--- src/rtl/spi_master_pkg.sv ---
// Shared definitions for the SPI memory link: FSM state encoding, R/W bit values
// and the bit-index width used by both ends of the link.
package spi_master_pkg;

  typedef enum logic [1:0] {
    IDLE  = 2'd0,
    SETUP = 2'd1,
    SHIFT = 2'd2,
    DONE  = 2'd3
  } state_e;

  localparam logic RW_READ   = 1'b1;
  localparam logic RW_WRITE  = 1'b0;
  localparam int   BIT_IDX_W = 4;

endpackage

--- src/rtl/spi_master_if.sv ---
// Host-side request/response signals plus the four SPI pins of the initiator.
interface spi_master_if #(
  parameter int ADDR_W = 7,
  parameter int DATA_W = 8
);
  logic              start;
  logic              rw;
  logic [ADDR_W-1:0] addr;
  logic [DATA_W-1:0] wdata;
  logic              busy;
  logic              done;
  logic [DATA_W-1:0] rdata;
  logic              cs;
  logic              sclk;
  logic              mosi;
  logic              miso;

  modport master (
    input  start, rw, addr, wdata, miso,
    output busy, done, rdata, cs, sclk, mosi
  );

  modport slave (
    output start, rw, addr, wdata, miso,
    input  busy, done, rdata, cs, sclk, mosi
  );
endinterface

--- src/rtl/spi_sclk_gen.sv ---
// SPI clock generator: CLK_DIV cycles per half-period, with one-cycle strobes
// on the clk edges where sclk is about to go high (rise_tick) or low (fall_tick).
module spi_sclk_gen #(
  parameter int CLK_DIV = 10
) (
  input  logic clk,
  input  logic rst_n,
  input  logic run,
  input  logic clr,
  output logic sclk,
  output logic rise_tick,
  output logic fall_tick
);
  localparam int            CW      = $clog2(CLK_DIV);
  localparam logic [CW-1:0] CNT_MAX = CW'(CLK_DIV - 1);

  logic [CW-1:0] cnt;
  logic          wrap;

  assign wrap      = run && (cnt == CNT_MAX);
  assign rise_tick = wrap && !sclk;
  assign fall_tick = wrap && sclk;

  // clr looks at the next FSM state, so the wrap that ends a frame never raises sclk
  always_ff @(posedge clk) begin
    if (!rst_n || clr) begin
      cnt  <= '0;
      sclk <= 1'b0;
    end else if (wrap) begin
      cnt  <= '0;
      sclk <= ~sclk;
    end else if (run) begin
      cnt  <= cnt + 1'b1;
    end
  end
endmodule

--- src/rtl/spi_master.sv ---
// SPI initiator: one 16-bit {addr, rw, data} frame per accepted start, MSB first,
// mosi launched on sclk fall and miso captured on sclk rise.
module spi_master
  import spi_master_pkg::*;
#(
  parameter int CLK_DIV = 10,
  parameter int ADDR_W  = 7,
  parameter int DATA_W  = 8
) (
  input logic          clk,
  input logic          rst_n,
  spi_master_if.master bus
);
  localparam int                   FW         = ADDR_W + 1 + DATA_W;
  localparam logic [BIT_IDX_W-1:0] LAST_BIT   = BIT_IDX_W'(FW - 1);
  localparam logic [BIT_IDX_W-1:0] DATA_FIRST = BIT_IDX_W'(ADDR_W + 1);

  state_e               state, state_nx;
  logic [BIT_IDX_W-1:0] bit_idx;
  logic                 last_lo;
  logic                 rw_q;
  logic [FW-1:0]        shreg;
  logic [FW-1:0]        frame_in;
  logic                 mosi_q;
  logic [DATA_W-1:0]    rdata_q;
  logic                 run, clr, sclk_q, rise_tick, fall_tick, accept, finish;

  assign run      = (state == SETUP) || (state == SHIFT);
  assign clr      = !((state_nx == SETUP) || (state_nx == SHIFT));
  assign accept   = (state == IDLE) && bus.start;
  assign finish   = (state == SHIFT) && rise_tick && last_lo;
  assign frame_in = {bus.addr, bus.rw, (bus.rw == RW_READ) ? {DATA_W{1'b0}} : bus.wdata};

  spi_sclk_gen #(.CLK_DIV(CLK_DIV)) u_sclk_gen (
    .clk       (clk),
    .rst_n     (rst_n),
    .run       (run),
    .clr       (clr),
    .sclk      (sclk_q),
    .rise_tick (rise_tick),
    .fall_tick (fall_tick)
  );

  always_ff @(posedge clk) begin
    if (!rst_n) state <= IDLE;
    else        state <= state_nx;
  end

  always_comb begin
    state_nx = state;
    unique case (state)
      IDLE:    if (bus.start) state_nx = SETUP;
      SETUP:   if (rise_tick) state_nx = SHIFT;
      SHIFT:   if (finish)    state_nx = DONE;
      DONE:    state_nx = IDLE;
      default: state_nx = IDLE;
    endcase
  end

  // last_lo marks the low phase of the final bit; the next would-be rise ends the frame
  always_ff @(posedge clk) begin
    if (!rst_n) begin
      mosi_q  <= 1'b0;
      rdata_q <= '0;
      bit_idx <= '0;
      last_lo <= 1'b0;
    end else begin
      if (accept) begin
        mosi_q  <= frame_in[FW-1];
        bit_idx <= '0;
        last_lo <= 1'b0;
      end else if ((state == SHIFT) && fall_tick) begin
        if (bit_idx == LAST_BIT) begin
          last_lo <= 1'b1;
          mosi_q  <= 1'b0;
        end else begin
          bit_idx <= bit_idx + 1'b1;
          mosi_q  <= shreg[FW-1];
        end
      end
      if (finish && (rw_q == RW_READ)) rdata_q <= shreg[DATA_W-1:0];
    end
  end

  // Outgoing bits leave from the top while received bits enter at the bottom
  always_ff @(posedge clk) begin
    if (accept) begin
      rw_q  <= bus.rw;
      shreg <= {frame_in[FW-2:0], 1'b0};
    end else if (state == SHIFT) begin
      if (fall_tick && (bit_idx != LAST_BIT))
        shreg <= {shreg[FW-2:0], 1'b0};
      else if (rise_tick && !last_lo && (rw_q == RW_READ) && (bit_idx >= DATA_FIRST))
        shreg[0] <= bus.miso;
    end
  end

  assign bus.cs    = !run;
  assign bus.busy  = run;
  assign bus.done  = (state == DONE);
  assign bus.sclk  = sclk_q;
  assign bus.mosi  = mosi_q;
  assign bus.rdata = rdata_q;
endmodule

--- src/flat_wrapper.sv ---
// flat-port wrapper written by rule: the top's interface ports become plain ports
module spi_master_flat import spi_master_pkg::*;
#(
  parameter int CLK_DIV = 10,
  parameter int ADDR_W  = 7,
  parameter int DATA_W  = 8
)
  (clk, rst_n, bus_start, bus_rw, bus_addr, bus_wdata, bus_miso, bus_busy, bus_done, bus_rdata, bus_cs, bus_sclk, bus_mosi);
  spi_master_if #(.ADDR_W(ADDR_W), .DATA_W(DATA_W)) bus_i ();
  input logic clk;
  input logic rst_n;
  input wire logic [$bits(bus_i.start)-1:0] bus_start;
  input wire logic [$bits(bus_i.rw)-1:0] bus_rw;
  input wire logic [$bits(bus_i.addr)-1:0] bus_addr;
  input wire logic [$bits(bus_i.wdata)-1:0] bus_wdata;
  input wire logic [$bits(bus_i.miso)-1:0] bus_miso;
  output wire logic [$bits(bus_i.busy)-1:0] bus_busy;
  output wire logic [$bits(bus_i.done)-1:0] bus_done;
  output wire logic [$bits(bus_i.rdata)-1:0] bus_rdata;
  output wire logic [$bits(bus_i.cs)-1:0] bus_cs;
  output wire logic [$bits(bus_i.sclk)-1:0] bus_sclk;
  output wire logic [$bits(bus_i.mosi)-1:0] bus_mosi;
  assign bus_i.start = bus_start;
  assign bus_i.rw = bus_rw;
  assign bus_i.addr = bus_addr;
  assign bus_i.wdata = bus_wdata;
  assign bus_i.miso = bus_miso;
  assign bus_busy = bus_i.busy;
  assign bus_done = bus_i.done;
  assign bus_rdata = bus_i.rdata;
  assign bus_cs = bus_i.cs;
  assign bus_sclk = bus_i.sclk;
  assign bus_mosi = bus_i.mosi;
  spi_master #(.CLK_DIV(CLK_DIV), .ADDR_W(ADDR_W), .DATA_W(DATA_W)) u_core (.clk(clk), .rst_n(rst_n), .bus(bus_i));
endmodule
--- config.mk ---
export PLATFORM = ihp-sg13g2
export DESIGN_NAME = spi_master_flat
export DESIGN_NICKNAME = d
export VERILOG_FILES = /design/src/rtl/spi_master_pkg.sv /design/src/rtl/spi_master_if.sv /design/src/rtl/spi_sclk_gen.sv /design/src/rtl/spi_master.sv /design/src/flat_wrapper.sv
export SDC_FILE = /design/constraint.sdc
export NUM_CORES = 1
export LEC_CHECK = 0
export ABC_CLOCK_PERIOD_IN_PS = 2600
export BUFFER_PORTS_ARGS = -buffer_cell sg13g2_buf_2
export CAP_MARGIN = 10
export CORE_MARGIN = 30
export CORE_UTILIZATION = 60
export CTS_CLUSTER_DIAMETER = 100
export DETAILED_ROUTE_END_ITERATION = 10
export GPL_ROUTABILITY_DRIVEN = 0
export PLACE_DENSITY = 0.84
export REMOVE_ABC_BUFFERS = 1
export SKIP_LAST_GASP = 1
export SYNTH_ARGS = -nofsm -noshare
export SYNTH_HDL_FRONTEND = slang
export SYNTH_SLANG_ARGS = --single-unit
--- constraint.sdc ---
create_clock -name clk -period 2.6 [get_ports clk]
set_input_delay 0.39 -clock clk [delete_from_list [all_inputs] [get_ports clk]]
set_output_delay 0.39 -clock clk [all_outputs]
set_load 0.01 [all_outputs]
==> results of run 1 <==
[final cells by class]
type / instances / area (um^2)
fillers: 283 / 1640
repair buffers: 42 / 363
flip-flops and latches: 38 / 1860
multi-input cells: 138 / 1450
inverters: 14 / 76.2
tie cells: 38 / 276
clock buffers: 9 / 131
clock inverters: 2 / 10.9
[synthesized netlist by cell type (all sizes together)]
cell type	instances	area, um^2
dfrbpq	38	1860
nand2	23	167
and2	18	163
a22oi	16	174
inv	14	76.2
buf	12	176
o21ai	11	99.8
mux2	10	183
nand3	9	81.6
a21oi	8	72.6
nor2	7	50.8
nand4	5	54.4
nor2b	4	36.3
nor4	4	65.3
a21o	3	38.1
and4	3	43.5
nand2b	3	38.1
nand3b	3	38.1
nor3	3	34.5
xnor2	2	29.0
xor2	2	29.0
and3	1	12.7
or2	1	10.9
or3	1	14.5
or4	1	14.5
tiehi	1	7.26
[routing by layer]
layer / share of wire / up-vias / track usage
Metal4: 0.013 / 0 / 0
Metal2: 0.55 / 693 / 0.124
Metal1: - / 850 / -
Metal5: 0 / - / 0
Metal3: 0.43 / 24 / 0.0714
[stage by stage]
stage / utilization / instances / instance area (um^2) / setup slack, ns / total power [W]
2_1_floorplan: - / 228 / 3670 / 1.37 / 0.000885
3_3_place_gp: 0.694 / 270 / 4030 / 1.33 / 0.000913
3_5_place_dp: 0.694 / 270 / 4030 / 1.27 / 0.000916
4_1_cts: 0.718 / 281 / 4170 / 1.20 / 0.00117
5_1_grt: 0.718 / 281 / 4170 / 1.11 / 0.00121
6_report: 0.718 / 281 / 4170 / 1.22 / 0.00117
[worst register-to-register path, delay by kind of cell, from the launching register on]
| family | cells | stage delay (ns) |
|---|---|---|
| AO/OA/AOI/OAI | 1 | 0.10 |
| AND/OR/NAND/NOR | 3 | 0.64 |
| flip-flops | 1 | 0.27 |
| buffers and inverters | 1 | 0.23 |
[worst min path at each step]
stage | cells after the start | startpoint | slack, ns | to
after floorplan | 2 | u_core.shreg[11] | 0.26 | u_core.shreg[11]
after global placement | 2 | u_core.shreg[14] | 0.28 | u_core.shreg[15]
after detailed placement | 2 | u_core.shreg[8] | 0.29 | u_core.shreg[8]
after CTS | 2 | u_core.shreg[8] | 0.30 | u_core.shreg[8]
after global routing | 2 | u_core.shreg[14] | 0.31 | u_core.shreg[15]
final | 2 | u_core.shreg[8] | 0.30 | u_core.shreg[8]
[cells by family (layout without fill, tap and decap cells)]
group | Yosys count | count (layout) | share of synthesized area
AND/OR/NAND/NOR | 86 | 86 | 0.231
AO/OA/AOI/OAI | 38 | 38 | 0.108
flip-flops | 38 | 38 | 0.521
buffers and inverters | 26 | 67 | 0.0706
multiplexers | 10 | 10 | 0.0513
XOR/XNOR | 4 | 4 | 0.0163
other | 1 | 38 | 0.00203
[layout by cell type (no fill, tap or decap), drive strengths merged, types with 7 or more instances in the layout]
| master | instances |
|---|---|
| a21oi | 8 |
| a22oi | 16 |
| and2 | 18 |
| buf | 51 |
| dfrbpq | 38 |
| inv | 16 |
| mux2 | 10 |
| nand2 | 23 |
| nand3 | 9 |
| nor2 | 7 |
| o21ai | 11 |
| tiehi | 38 |
[power by group]
group | switching (W) | internal [W]
logic | 0.0000377 | 0.0000295
clock network | 0.000129 | 0.000129
registers | 0.0000155 | 0.000825
[state kept, by name (all words and copies together) (netlist names)]
register and flops:
u_core.last_lo 1, u_core.bus.rdata 8, u_core.bus.mosi 1, u_core.state 2
u_core.rw_q 1, u_core.bit_idx 4, u_core.u_sclk_gen.cnt 4, u_core.u_sclk_gen.sclk 1
u_core.shreg 16
==> results.txt, run 1 <==
CTS placed an instance of sg13g2_buf_4 at the clock tree root. The achievable frequency came out at 727 MHz. The number of instances in the synthesized netlist came out at 203. For this run, the detailed router's first-pass iteration total came to 4. The maximum clock path buffer count came out at 2.

The endpoint identified for the worst register-to-register timing path is u_core.bit_idx[1]. The critical path data arrival time came out at 0.99 ns. The worst register-to-register path begins at u_core.state[1].

The max-fanout violation count came out at 0. The Metal4 wirelength from detailed routing is 84 um. The routed wire length is 6300 um.

Wire segments on Metal3 add up to 2730 um in the final route. The worst setup path is launched from a flip-flop. Clock-pin slew was measured on the worst setup and hold paths at 0.04 ns.

The smallest hold slack is 0.296 ns. The H-tree level count came out at 3. The area growth from synthesis to layout came out at 16.7%. On the worst path, the slowest cell contributes a delay of 0.32 ns. The total number of yosys warnings is 1. The synthesized area came out at 3570 um^2. The total negative setup slack is 0 ns. The number of max-slew violations in the final report came out at 0. The number of global-route vias before repair is 1645. After detailed routing, the average wire length per cell comes to 22.4 um. The initial antenna violation count came to 0. The maximum number of pins on one net before global-route repair is 9.

The net total in the final layout came out at 301. The cell depth of the worst setup path came out at 3. The count of endpoints failing hold in the final timing report was 0. Global routing finished with a remaining overflow of 0.

The site row count is 20. The height of the chip is 137 um. The synthesized area per cell came out at 17.6 um^2. The via-per-instance ratio is 5.58. The buffer count from post-CTS setup fixing came out at 0.

STA classifies the critical path endpoint as a primary output. The critical path ends at bus_cs. The slew of the pin with the lowest slew margin is 0.336 ns. The initial core utilization is 0.615.

The post-route Metal2 wirelength came out at 3490 um. The number of top-level pins is 33. The worst vdd rail ir drop came out at 0.00220 V. The master of the slowest instance on the critical path is sg13g2_xor2_1. The shortest period the worst path allows came out at 1.38 ns. The sequential share of the synthesized area is 0.521. The tap cell count came out at 0. The synthesized netlist contains 33 unique library cells. The number of remaining DRC errors is 0. For the worst-skew pair, the clock arrives at the later sink with an insertion delay of 0.23 ns. The TritonCTS buffer count is 9. The area enclosed by the die boundary is 18800 um^2. The critical path goes through xor2_1 -> inv_1 -> buf_2. The number of max-cap violations came out at 0.

The worst path buffer plus inverter count came out at 2. The wire length of the first global-routing pass came out at 10100 um. Setup violations remaining at the end of the flow were counted as 0.

The share of final-layout standard cells stronger than drive strength 1 is 0.174. The data required time of the worst path is 2.21 ns. The flop and latch count out of synthesis is 38. The most critical setup path has its startpoint at u_core.state[1]. Setup repair after global routing left no endpoint under its margin. The count of buffers added on input and output ports is 32. The DRC marker count from the first detailed-route iteration came out at 82. The maximum fanout along the worst path is 8. Measured in cells, the most critical reg-to-reg path has a length of 5. The HPWL after detailed placement is 4950 um. The overall global routing resource usage came out at 0.0473. The final critical-path share of the clock period came out at 0.529.

The clock skew after layout is 0.00705 ns. Post-CTS repair changed the size of 0 cells. The core area is 5810 um^2.

The TritonCTS sink count came out at 38. The worst reg-to-reg setup slack is 1.23 ns. The via total after detailed routing came out at 1567.

The type of the setup path with the least slack is flip-flop to primary output. TritonCTS built the clock tree. For this design, the CTS-stage hold fixing added 0 buffers. From left edge to right edge, the die measures 137 um. The max-slew headroom at the worst pin is 0.866. The worst min-delay path category is flip-flop to flip-flop. The family of cells with the greatest summed delay on the critical path is XOR/XNOR gates. The analysis attributes to cell leakage a power of 121 nW. The final antenna diode count is 0. In this run the remaining antenna-violating nets after routing total 0. The power density normalized to cell area is 280 nW/um^2. The flow ran to the end, and the final reports show no timing, DRC or antenna violations.
No activity file was read; power rests on OpenSTA's default activity.
==> run 2: changes to the inputs <==
--- a/config.mk
+++ b/config.mk
@@ -5,15 +5,16 @@
 export SDC_FILE = /design/constraint.sdc
 export NUM_CORES = 1
 export LEC_CHECK = 0
-export ABC_CLOCK_PERIOD_IN_PS = 2600
+export ABC_AREA = 1
+export ABC_CLOCK_PERIOD_IN_PS = 1200
 export BUFFER_PORTS_ARGS = -buffer_cell sg13g2_buf_2
 export CAP_MARGIN = 10
 export CORE_MARGIN = 30
-export CORE_UTILIZATION = 60
+export CORE_UTILIZATION = 51
 export CTS_CLUSTER_DIAMETER = 100
 export DETAILED_ROUTE_END_ITERATION = 10
 export GPL_ROUTABILITY_DRIVEN = 0
-export PLACE_DENSITY = 0.84
+export PLACE_DENSITY = 0.75
 export REMOVE_ABC_BUFFERS = 1
 export SKIP_LAST_GASP = 1
 export SYNTH_ARGS = -nofsm -noshare
==> constraint.sdc (replaced) <==
create_clock -name clk -period 1.2 [get_ports clk]
set_input_delay 0.18 -clock clk [delete_from_list [all_inputs] [get_ports clk]]
set_output_delay 0.18 -clock clk [all_outputs]
set_load 0.01 [all_outputs]
==> results.txt, run 2 <==
The net total in the final layout is 338 (was 301). The core area came out at 6910 um^2 (was 5810 um^2). The TritonCTS sink count came out at 38 (unchanged). The initial core utilization came to 0.518 (was 0.615). The register name with the most flops is u_core.shreg (unchanged). The number of global-route vias before repair was 1647 (was 1645). The worst vdd rail ir drop came to 0.00692 V (was 0.00220 V). The share of final-layout standard cells stronger than drive strength 1 is 0.286 (was 0.174). The wire length of the first global-routing pass is 9760 um (was 10100 um). The total power is 0.00256 W (was 0.00117 W).

List of most frequent post-synthesis cells: 38 x sg13g2_dfrbpq_1, 32 x sg13g2_nand2_1, 22 x sg13g2_nand2_2, 19 x sg13g2_a21oi_1, 17 x sg13g2_inv_1 (was 38 x sg13g2_dfrbpq_1, 23 x sg13g2_nand2_1, 18 x sg13g2_and2_1, 16 x sg13g2_a22oi_1, 14 x sg13g2_inv_1). Leaving out fill and tap cells, the most frequent cell in the layout is sg13g2_tiehi. The TritonCTS buffer count is 9 (unchanged). The number of remaining DRC errors is 0 (unchanged). The flop and latch count out of synthesis came out at 38 (unchanged). The count of endpoints failing hold in the final timing report is 0 (unchanged). The total half-perimeter wirelength after legalization and detailed placement came out at 5030 um (was 4950 um). The site row count came out at 22 (was 20). The top cell type by total area after synthesis is sg13g2_dfrbpq_1 (unchanged). The number of max-cap violations came to 0 (unchanged). The data required time of the worst path came out at 1.31 ns (was 2.21 ns). The critical path data arrival time came out at 1.22 ns (was 0.99 ns). The number of flip-flops under the largest register name is 16 (unchanged). The number of top-level pins came out at 33 (unchanged).

The power density normalized to cell area is 578 nW/um^2 (was 280 nW/um^2). The launch instance of the worst min-delay path was rst_n (was u_core.shreg[8]). The via total after detailed routing came out at 1609 (was 1567). The slew of the pin with the lowest slew margin came out at 0.196 ns (was 0.336 ns).

The type of the setup path with the least slack was flip-flop to flip-flop (was flip-flop to primary output). The worst reg-to-reg setup slack is 0.09 ns (was 1.23 ns). The kind of launch point of the worst setup path is a flip-flop (unchanged). The count of nets left with antenna violations after detail routing came out at 0 (unchanged). The worst setup timing slack at the placement stage came out at 0.00904 ns (was 1.27 ns). The launch instance of the worst register-to-register path is u_core.state[0] (was u_core.state[1]). The smallest clock period supported by the final layout is computed as 1.11 ns. Setup repair after global routing missed its margin: true (was false).

The via-per-instance ratio came out at 5.06 (was 5.58). The fill cell instance count of the final layout came to 378 (was 283). The overall global routing resource usage is 0.0433 (was 0.0473). The synthesized area per cell is 16.2 um^2 (was 17.6 um^2).

The critical path launch point is u_core.state[0] (was u_core.state[1]). The initial antenna violation count came out at 0 (unchanged). The final antenna diode count came out at 0 (unchanged). Result of the run: finished, final reports clean (unchanged).

The sequential share of the synthesized area was 0.521 (about the same). The DRC marker count from the first detailed-route iteration is 64 (was 82). The number of port buffers came out at 32 (unchanged). The distinct cell type count after synthesis came out at 23 (was 33). The count of TritonRoute iterations in the first routing pass is 4 (unchanged).

The total number of yosys warnings is 1 (unchanged). The cell at the root of the clock tree is sg13g2_buf_4 (unchanged). The total instance count after detailed placement came to 304 (was 270). The CTS tree is built (unchanged).

The type of element capturing the critical path is a flip-flop (was primary output). The maximum fanout along the worst path came out at 8 (unchanged). The residual overflow from global routing is 0 (unchanged). The achievable frequency came out at 900 MHz.

The leakage power figure is 172 nW (was 121 nW). The routed wire length is 6240 um (was 6300 um). Synth top area cells: sg13g2_dfrbpq_1 52%, sg13g2_nand2_2 6.7%, sg13g2_nand2_1 6.5% (was sg13g2_dfrbpq_1 52%, sg13g2_a22oi_1 4.9%, sg13g2_nand2_1 4.7%). The most numerous cell in the Yosys netlist was sg13g2_dfrbpq_1 (unchanged).

The H-tree level count is 3 (unchanged). The area enclosed by the die boundary was 20700 um^2 (was 18800 um^2). The worst min-delay path category was primary input to flip-flop (was flip-flop to flip-flop). The maximum number of pins on one net before global-route repair is 9 (unchanged). The hold buffer count at cts came to 0 (unchanged). The final critical-path share of the clock period is 0.926.

The clock-pin slew reported for the worst setup and hold paths after clock tree synthesis is 0.04 ns (about the same). The count of non-filler cells in the finished layout came to 318 (was 281). The core utilization of the finished layout is 0.641 (was 0.718). The total of endpoints with negative setup slack in the final report came out at 0 (unchanged). The height of the chip came to 144 um (was 137 um).

The number of max-slew violations in the final report came out at 0 (unchanged). The final setup slack of the worst path came to 0.0891 ns (was 1.22 ns). The horizontal die dimension came out at 144 um (was 137 um). The number of instances in the synthesized netlist came out at 221 (was 203).

The area share of the largest cell type after synthesis was 0.521 (about the same). The max-fanout violation count came out at 0 (unchanged). The maximum clock path buffer count came out at 2 (unchanged).

Highest-count cells in the layout ignoring fill and taps: 38 x sg13g2_tiehi, 37 x sg13g2_buf_2, 35 x sg13g2_dfrbpq_1, 32 x sg13g2_nand2_1, 22 x sg13g2_nand2_2 (was 38 x sg13g2_dfrbpq_1, 38 x sg13g2_tiehi, 32 x sg13g2_buf_2, 23 x sg13g2_nand2_1, 18 x sg13g2_and2_1). The max-slew headroom at the worst pin is 0.922 (was 0.866). The synthesized area came to 3570 um^2 (about the same). The clock insertion delay at the later pin of the skew report is 0.22 ns (was 0.23 ns).

The most instantiated flip-flop cell in the synthesis netlist is sg13g2_dfrbpq_1 (unchanged). The detail-routed net length per standard cell came out at 19.6 um (was 22.4 um). The tap cell count was 0 (unchanged).

The area growth from synthesis to layout is 23.9% (was 16.7%). The clock skew after layout was 0.00404 ns (was 0.00705 ns). The smallest hold slack is 0.117 ns (was 0.296 ns).
==> run 2: cell types whose count changed in the layout (fill, tap and decap cells not counted), moves of 8 or more <==
cell	before	now
sg13g2_nand2b_2	2	10
sg13g2_a21oi_1	8	18
sg13g2_o21ai_1	11	2
sg13g2_nand2_2	0	22
sg13g2_nand2_1	23	32
sg13g2_and2_1	18	0
sg13g2_mux2_1	9	1
==> run 2: cells by family (layout without fill, tap and decap cells) <==
family / after synthesis / after routing / synth area share
AND/OR/NAND/NOR: 113 / 113 / 0.293
other: 1 / 38 / 0.00203
multiplexers: 1 / 1 / 0.00508
buffers and inverters: 26 / 86 / 0.0558
XOR/XNOR: 6 / 6 / 0.0244
AO/OA/AOI/OAI: 36 / 36 / 0.0988
flip-flops: 38 / 38 / 0.521
==> run 2: worst paths after layout <==
kind	cells past startpoint	to
worst max-delay path	7	u_core.shreg[7]
worst max register to register	7	u_core.shreg[7]
worst min register to register	2	u_core.shreg[11]
worst min-delay path	3	u_core.bus.mosi
==> run 2: what timing repair did <==
item                                    4_1_cts  5_1_grt
gates resized for setup                       1        7
pin swaps                                     0        4
endpoints found under the setup margin        1       28
setup buffers                                 0        3
==> run 2: layout make-up <==
class / count / area [um^2] / area share
clock inverters: 2 / 10.9 / 0.00246
multi-input cells: 156 / 1520 / 0.342
inverters: 19 / 114 / 0.0258
flip-flops and latches: 38 / 1870 / 0.422
repair buffers: 56 / 513 / 0.116
tie cells: 38 / 276 / 0.0623
clock buffers: 9 / 131 / 0.0295
==> run 2: worst max-delay path, cell delays in order, from the launching register on <==
cell and delay (ns):
sg13g2_dfrbpq_2 0.20, sg13g2_inv_1 0.05, sg13g2_nand3_1 0.19, sg13g2_nor2_1 0.09, sg13g2_buf_1 0.20, sg13g2_a22oi_1 0.10, sg13g2_nand2b_2 0.13, sg13g2_nand2_2 0.04
==> run 2: where the power goes <==
part / switching [W] / internal, W
clock: 0.000279 / 0.000279
sequential: 0.0000281 / 0.00178
combinational: 0.000103 / 0.0000879
==> run 2: layer usage <==
layer | wire [um] | up-vias | global-route usage
Metal5 | 0 | - | 0
Metal4 | 83 | 0 | 0
Metal3 | 2680 | 24 | 0.0659
Metal2 | 3480 | 676 | 0.113
Metal1 | - | 909 | -
==> run 2: per-stage QoR <==
step,TNS [ns],cell area (um^2)
6_report,0,4430
3_3_place_gp,0,4230
2_1_floorplan,-5.69,3760
5_1_grt,-0.0301,4430
4_1_cts,0,4380
3_5_place_dp,0,4230
==> run 3: changes to the inputs <==
--- a/config.mk
+++ b/config.mk
@@ -6,17 +6,16 @@
 export NUM_CORES = 1
 export LEC_CHECK = 0
 export ABC_AREA = 1
-export ABC_CLOCK_PERIOD_IN_PS = 1200
+export ABC_CLOCK_PERIOD_IN_PS = 1410
 export BUFFER_PORTS_ARGS = -buffer_cell sg13g2_buf_2
 export CAP_MARGIN = 10
 export CORE_MARGIN = 30
-export CORE_UTILIZATION = 51
+export CORE_UTILIZATION = 60
 export CTS_CLUSTER_DIAMETER = 100
 export DETAILED_ROUTE_END_ITERATION = 10
 export GPL_ROUTABILITY_DRIVEN = 0
-export PLACE_DENSITY = 0.75
+export PLACE_DENSITY = 0.84
 export REMOVE_ABC_BUFFERS = 1
-export SKIP_LAST_GASP = 1
 export SYNTH_ARGS = -nofsm -noshare
 export SYNTH_HDL_FRONTEND = slang
 export SYNTH_SLANG_ARGS = --single-unit
==> constraint.sdc (replaced) <==
create_clock -name clk -period 1.41 [get_ports clk]
set_input_delay 0.2115 -clock clk [delete_from_list [all_inputs] [get_ports clk]]
set_output_delay 0.2115 -clock clk [all_outputs]
set_load 0.01 [all_outputs]
==> results.txt, run 3 (synthesis results as in run 2) <==
The clock-pin slew reported for the worst setup and hold paths after clock tree synthesis is 0.04 ns (about the same). The maximum number of pins on one net before global-route repair came out at 9 (unchanged). The count of nets left with antenna violations after detail routing is 0 (unchanged). The total half-perimeter wirelength after legalization and detailed placement is 4880 um (was 5030 um).

The residual overflow from global routing came out at 0 (unchanged). The clock skew after layout was 0.00624 ns (was 0.00404 ns). The post-route Metal2 wirelength came out at 3280 um (was 3480 um). The register name with the most flops is u_core.shreg (unchanged).

The CTS tree is built (unchanged). The height of the chip is 137 um (was 144 um). The number of max-cap violations came out at 0 (unchanged). The shortest period the worst path allows is 1.32 ns (was 1.11 ns). The net total in the final layout came to 329 (was 338). The via-per-instance ratio came out at 5.04 (was 5.06).

The delay contributed by the slowest stage of the critical path is 0.23 ns (was 0.20 ns). The H-tree level count is 3 (unchanged). The number of port buffers came out at 32 (unchanged).

The final antenna diode count is 0 (unchanged). The internal power summed over all cells is 0.00182 W (was 0.00215 W). The share of total power in sequential cells came out at 0.708 (about the same). The max-slew headroom at the worst pin came out at 0.921 (was 0.922). The maximum clock path buffer count came to 2 (unchanged).

The type of the setup path with the least slack is flip-flop to flip-flop (unchanged). The Metal4 wirelength from detailed routing came to 32 um (was 83 um). The count of non-filler cells in the finished layout came to 309 (was 318). The slew of the pin with the lowest slew margin is 0.198 ns (was 0.196 ns). The tap cell count came out at 0 (unchanged). The worst min-delay path category is primary input to flip-flop (unchanged). The hold buffer count at cts is 0 (unchanged). The area growth from synthesis to layout is 20.5% (was 23.9%). The buffer count from post-CTS setup fixing is 0 (unchanged). The total of endpoints with negative setup slack in the final report came to 0 (unchanged). The number of top-level pins is 33 (unchanged). The fill cell instance count of the final layout was 282 (was 378).

The worst setup timing slack at the placement stage is 0.0926 ns (was 0.00904 ns). The via total after detailed routing is 1558 (was 1609). The TritonCTS buffer count came out at 9 (unchanged). The max-fanout violation count was 0 (unchanged). The register area came out at 1860 um^2 (was 1870 um^2).

The DRC marker count from the first detailed-route iteration is 82 (was 64). The share of final-layout standard cells stronger than drive strength 1 is 0.262 (was 0.286). The number of max-slew violations in the final report is 0 (unchanged).

The worst vdd rail ir drop is 0.00729 V (was 0.00692 V). The cell at the root of the clock tree is sg13g2_buf_4 (unchanged). The initial antenna violation count came out at 0 (unchanged).

Setup repair after global routing missed its margin: false (was true). The clock share of power came out at 0.222 (was 0.218). The area enclosed by the die boundary came out at 18800 um^2 (was 20700 um^2). The total length of routed Metal3 wires came out at 2730 um (was 2680 um). The total instance count after detailed placement came out at 298 (was 304).

The family of cells with the greatest summed delay on the critical path is simple AND/OR/NAND/NOR gates (unchanged). The maximum fanout along the worst path came out at 7 (was 8). The core area is 5810 um^2 (was 6910 um^2).

The worst path buffer plus inverter count is 3 (was 2). The detail-routed net length per standard cell is 19.6 um (about the same). The count of endpoints failing hold in the final timing report came to 0 (unchanged).

The overall global routing resource usage came to 0.0450 (was 0.0433). The power share of the combinational group came out at 0.070 (was 0.074). The count of cells resized by post-cts repair came out at 0 (was 1). Result of the run: finished, final reports clean (unchanged).

The switching power of the nets is 0.000355 W (was 0.000409 W). The number of global-route vias before repair is 1614 (was 1647). Highest-count cells in the layout ignoring fill and taps: 38 x sg13g2_dfrbpq_1, 38 x sg13g2_tiehi, 34 x sg13g2_buf_2, 32 x sg13g2_nand2_1, 22 x sg13g2_nand2_2 (was 38 x sg13g2_tiehi, 37 x sg13g2_buf_2, 35 x sg13g2_dfrbpq_1, 32 x sg13g2_nand2_1, 22 x sg13g2_nand2_2). The area of combinational cells with multiple inputs came out at 1510 um^2 (was 1520 um^2). The number of flip-flops under the largest register name was 16 (unchanged). The kind of launch point of the worst setup path was a flip-flop (unchanged).

Sequence of cells on the critical path: inv_1 -> nor2_1 -> nor2_2 -> nor2_2 -> nand4_1 -> nand2_2 -> inv_4 -> buf_1 -> nand2_2 -> nand2_2 (was inv_1 -> nand3_1 -> nor2_1 -> buf_1 -> a22oi_1 -> nand2b_2 -> nand2_2). The TritonCTS sink count was 38 (unchanged). The initial core utilization came out at 0.616 (was 0.518). The final setup slack of the worst path is 0.0933 ns (was 0.0891 ns). The master of the slowest instance on the critical path is sg13g2_dfrbpq_1 (was sg13g2_dfrbpq_2).

Among the stages of the critical path, the cell type that occurs most often is sg13g2_nand2_2. The clock insertion delay at the later pin of the skew report is 0.23 ns (was 0.22 ns). The type of element capturing the critical path is a flip-flop (unchanged). The horizontal die dimension is 137 um (was 144 um).

The critical path data arrival time is 1.43 ns (was 1.22 ns). The wire length of the first global-routing pass came out at 9580 um (was 9760 um). The count of TritonRoute iterations in the first routing pass is 2 (was 4). The routed wire length was 6040 um (was 6240 um). The data required time of the worst path came to 1.52 ns (was 1.31 ns). The leakage power figure is 112 nW (was 172 nW). The number of remaining DRC errors is 0 (unchanged). The site row count came out at 20 (was 22). The final critical-path share of the clock period came to 0.934 (was 0.926). The achievable frequency is 760 MHz (was 900 MHz). The power density normalized to cell area is 505 nW/um^2 (was 578 nW/um^2). The share of total power consumed by net switching came to 0.163 (was 0.160).
==> run 3: cell types whose count changed in the layout (fill, tap and decap cells not counted), sizes merged <==
cell | before | now
buf | 65 | 56
==> run 3: stage by stage <==
step | TNS, ns | total power [W] | cell area (um^2) | utilization | hold slack [ns]
after floorplan | -0.986 | 0.00165 | 3760 | - | 0.266
after global placement | 0 | 0.00170 | 4160 | 0.716 | 0.278
after detailed placement | 0 | 0.00171 | 4160 | 0.716 | 0.280
after CTS | 0 | 0.00219 | 4300 | 0.740 | 0.138
after global routing | 0 | 0.00225 | 4310 | 0.742 | 0.138
final | 0 | 0.00218 | 4310 | 0.742 | 0.145
==> run 3: final timing paths <==
check                         from               end  slack, ns  cells past startpoint
setup / recovery   u_core.state[0]  u_core.shreg[10]       0.09                     10
hold / removal               rst_n   u_core.bus.mosi       0.14                      3
hold reg to reg   u_core.shreg[15]  u_core.shreg[15]       0.29                      2
setup reg to reg   u_core.state[0]  u_core.shreg[10]       0.09                     10
==> run 3: per-layer routing <==
metal / part of all wire / GRT usage
Metal3: 0.45 / 0.0729
Metal2: 0.54 / 0.111
Metal4: 0.0053 / 0
Metal5: 0 / 0
==> run 3: worst reg2reg max path: cells and delay by family (launching register included) <==
family | cells | stage delay (ns)
buffers and inverters | 3 | 0.29
flip-flops | 1 | 0.23
AND/OR/NAND/NOR | 7 | 0.69
==> run 3: final cells by class <==
| cell class | instances | area share |
|---|---|---|
| inverter | 19 | 0.0265 |
| clock buffer | 9 | 0.0303 |
| sequential | 38 | 0.432 |
| clock inverter | 2 | 0.00253 |
| multi-input combinational | 156 | 0.351 |
| timing repair buffer | 47 | 0.0936 |
| tie | 38 | 0.0641 |
==> run 3: power by group through the flow <==
stage	combinational, W	sequential, W	clock, W
after floorplan	0.0000942	0.00156	0
after global placement	0.000146	0.00156	0
after detailed placement	0.000149	0.00156	0
after CTS	0.000150	0.00154	0.000494
after global routing	0.000168	0.00154	0.000533
final	0.000152	0.00154	0.000483
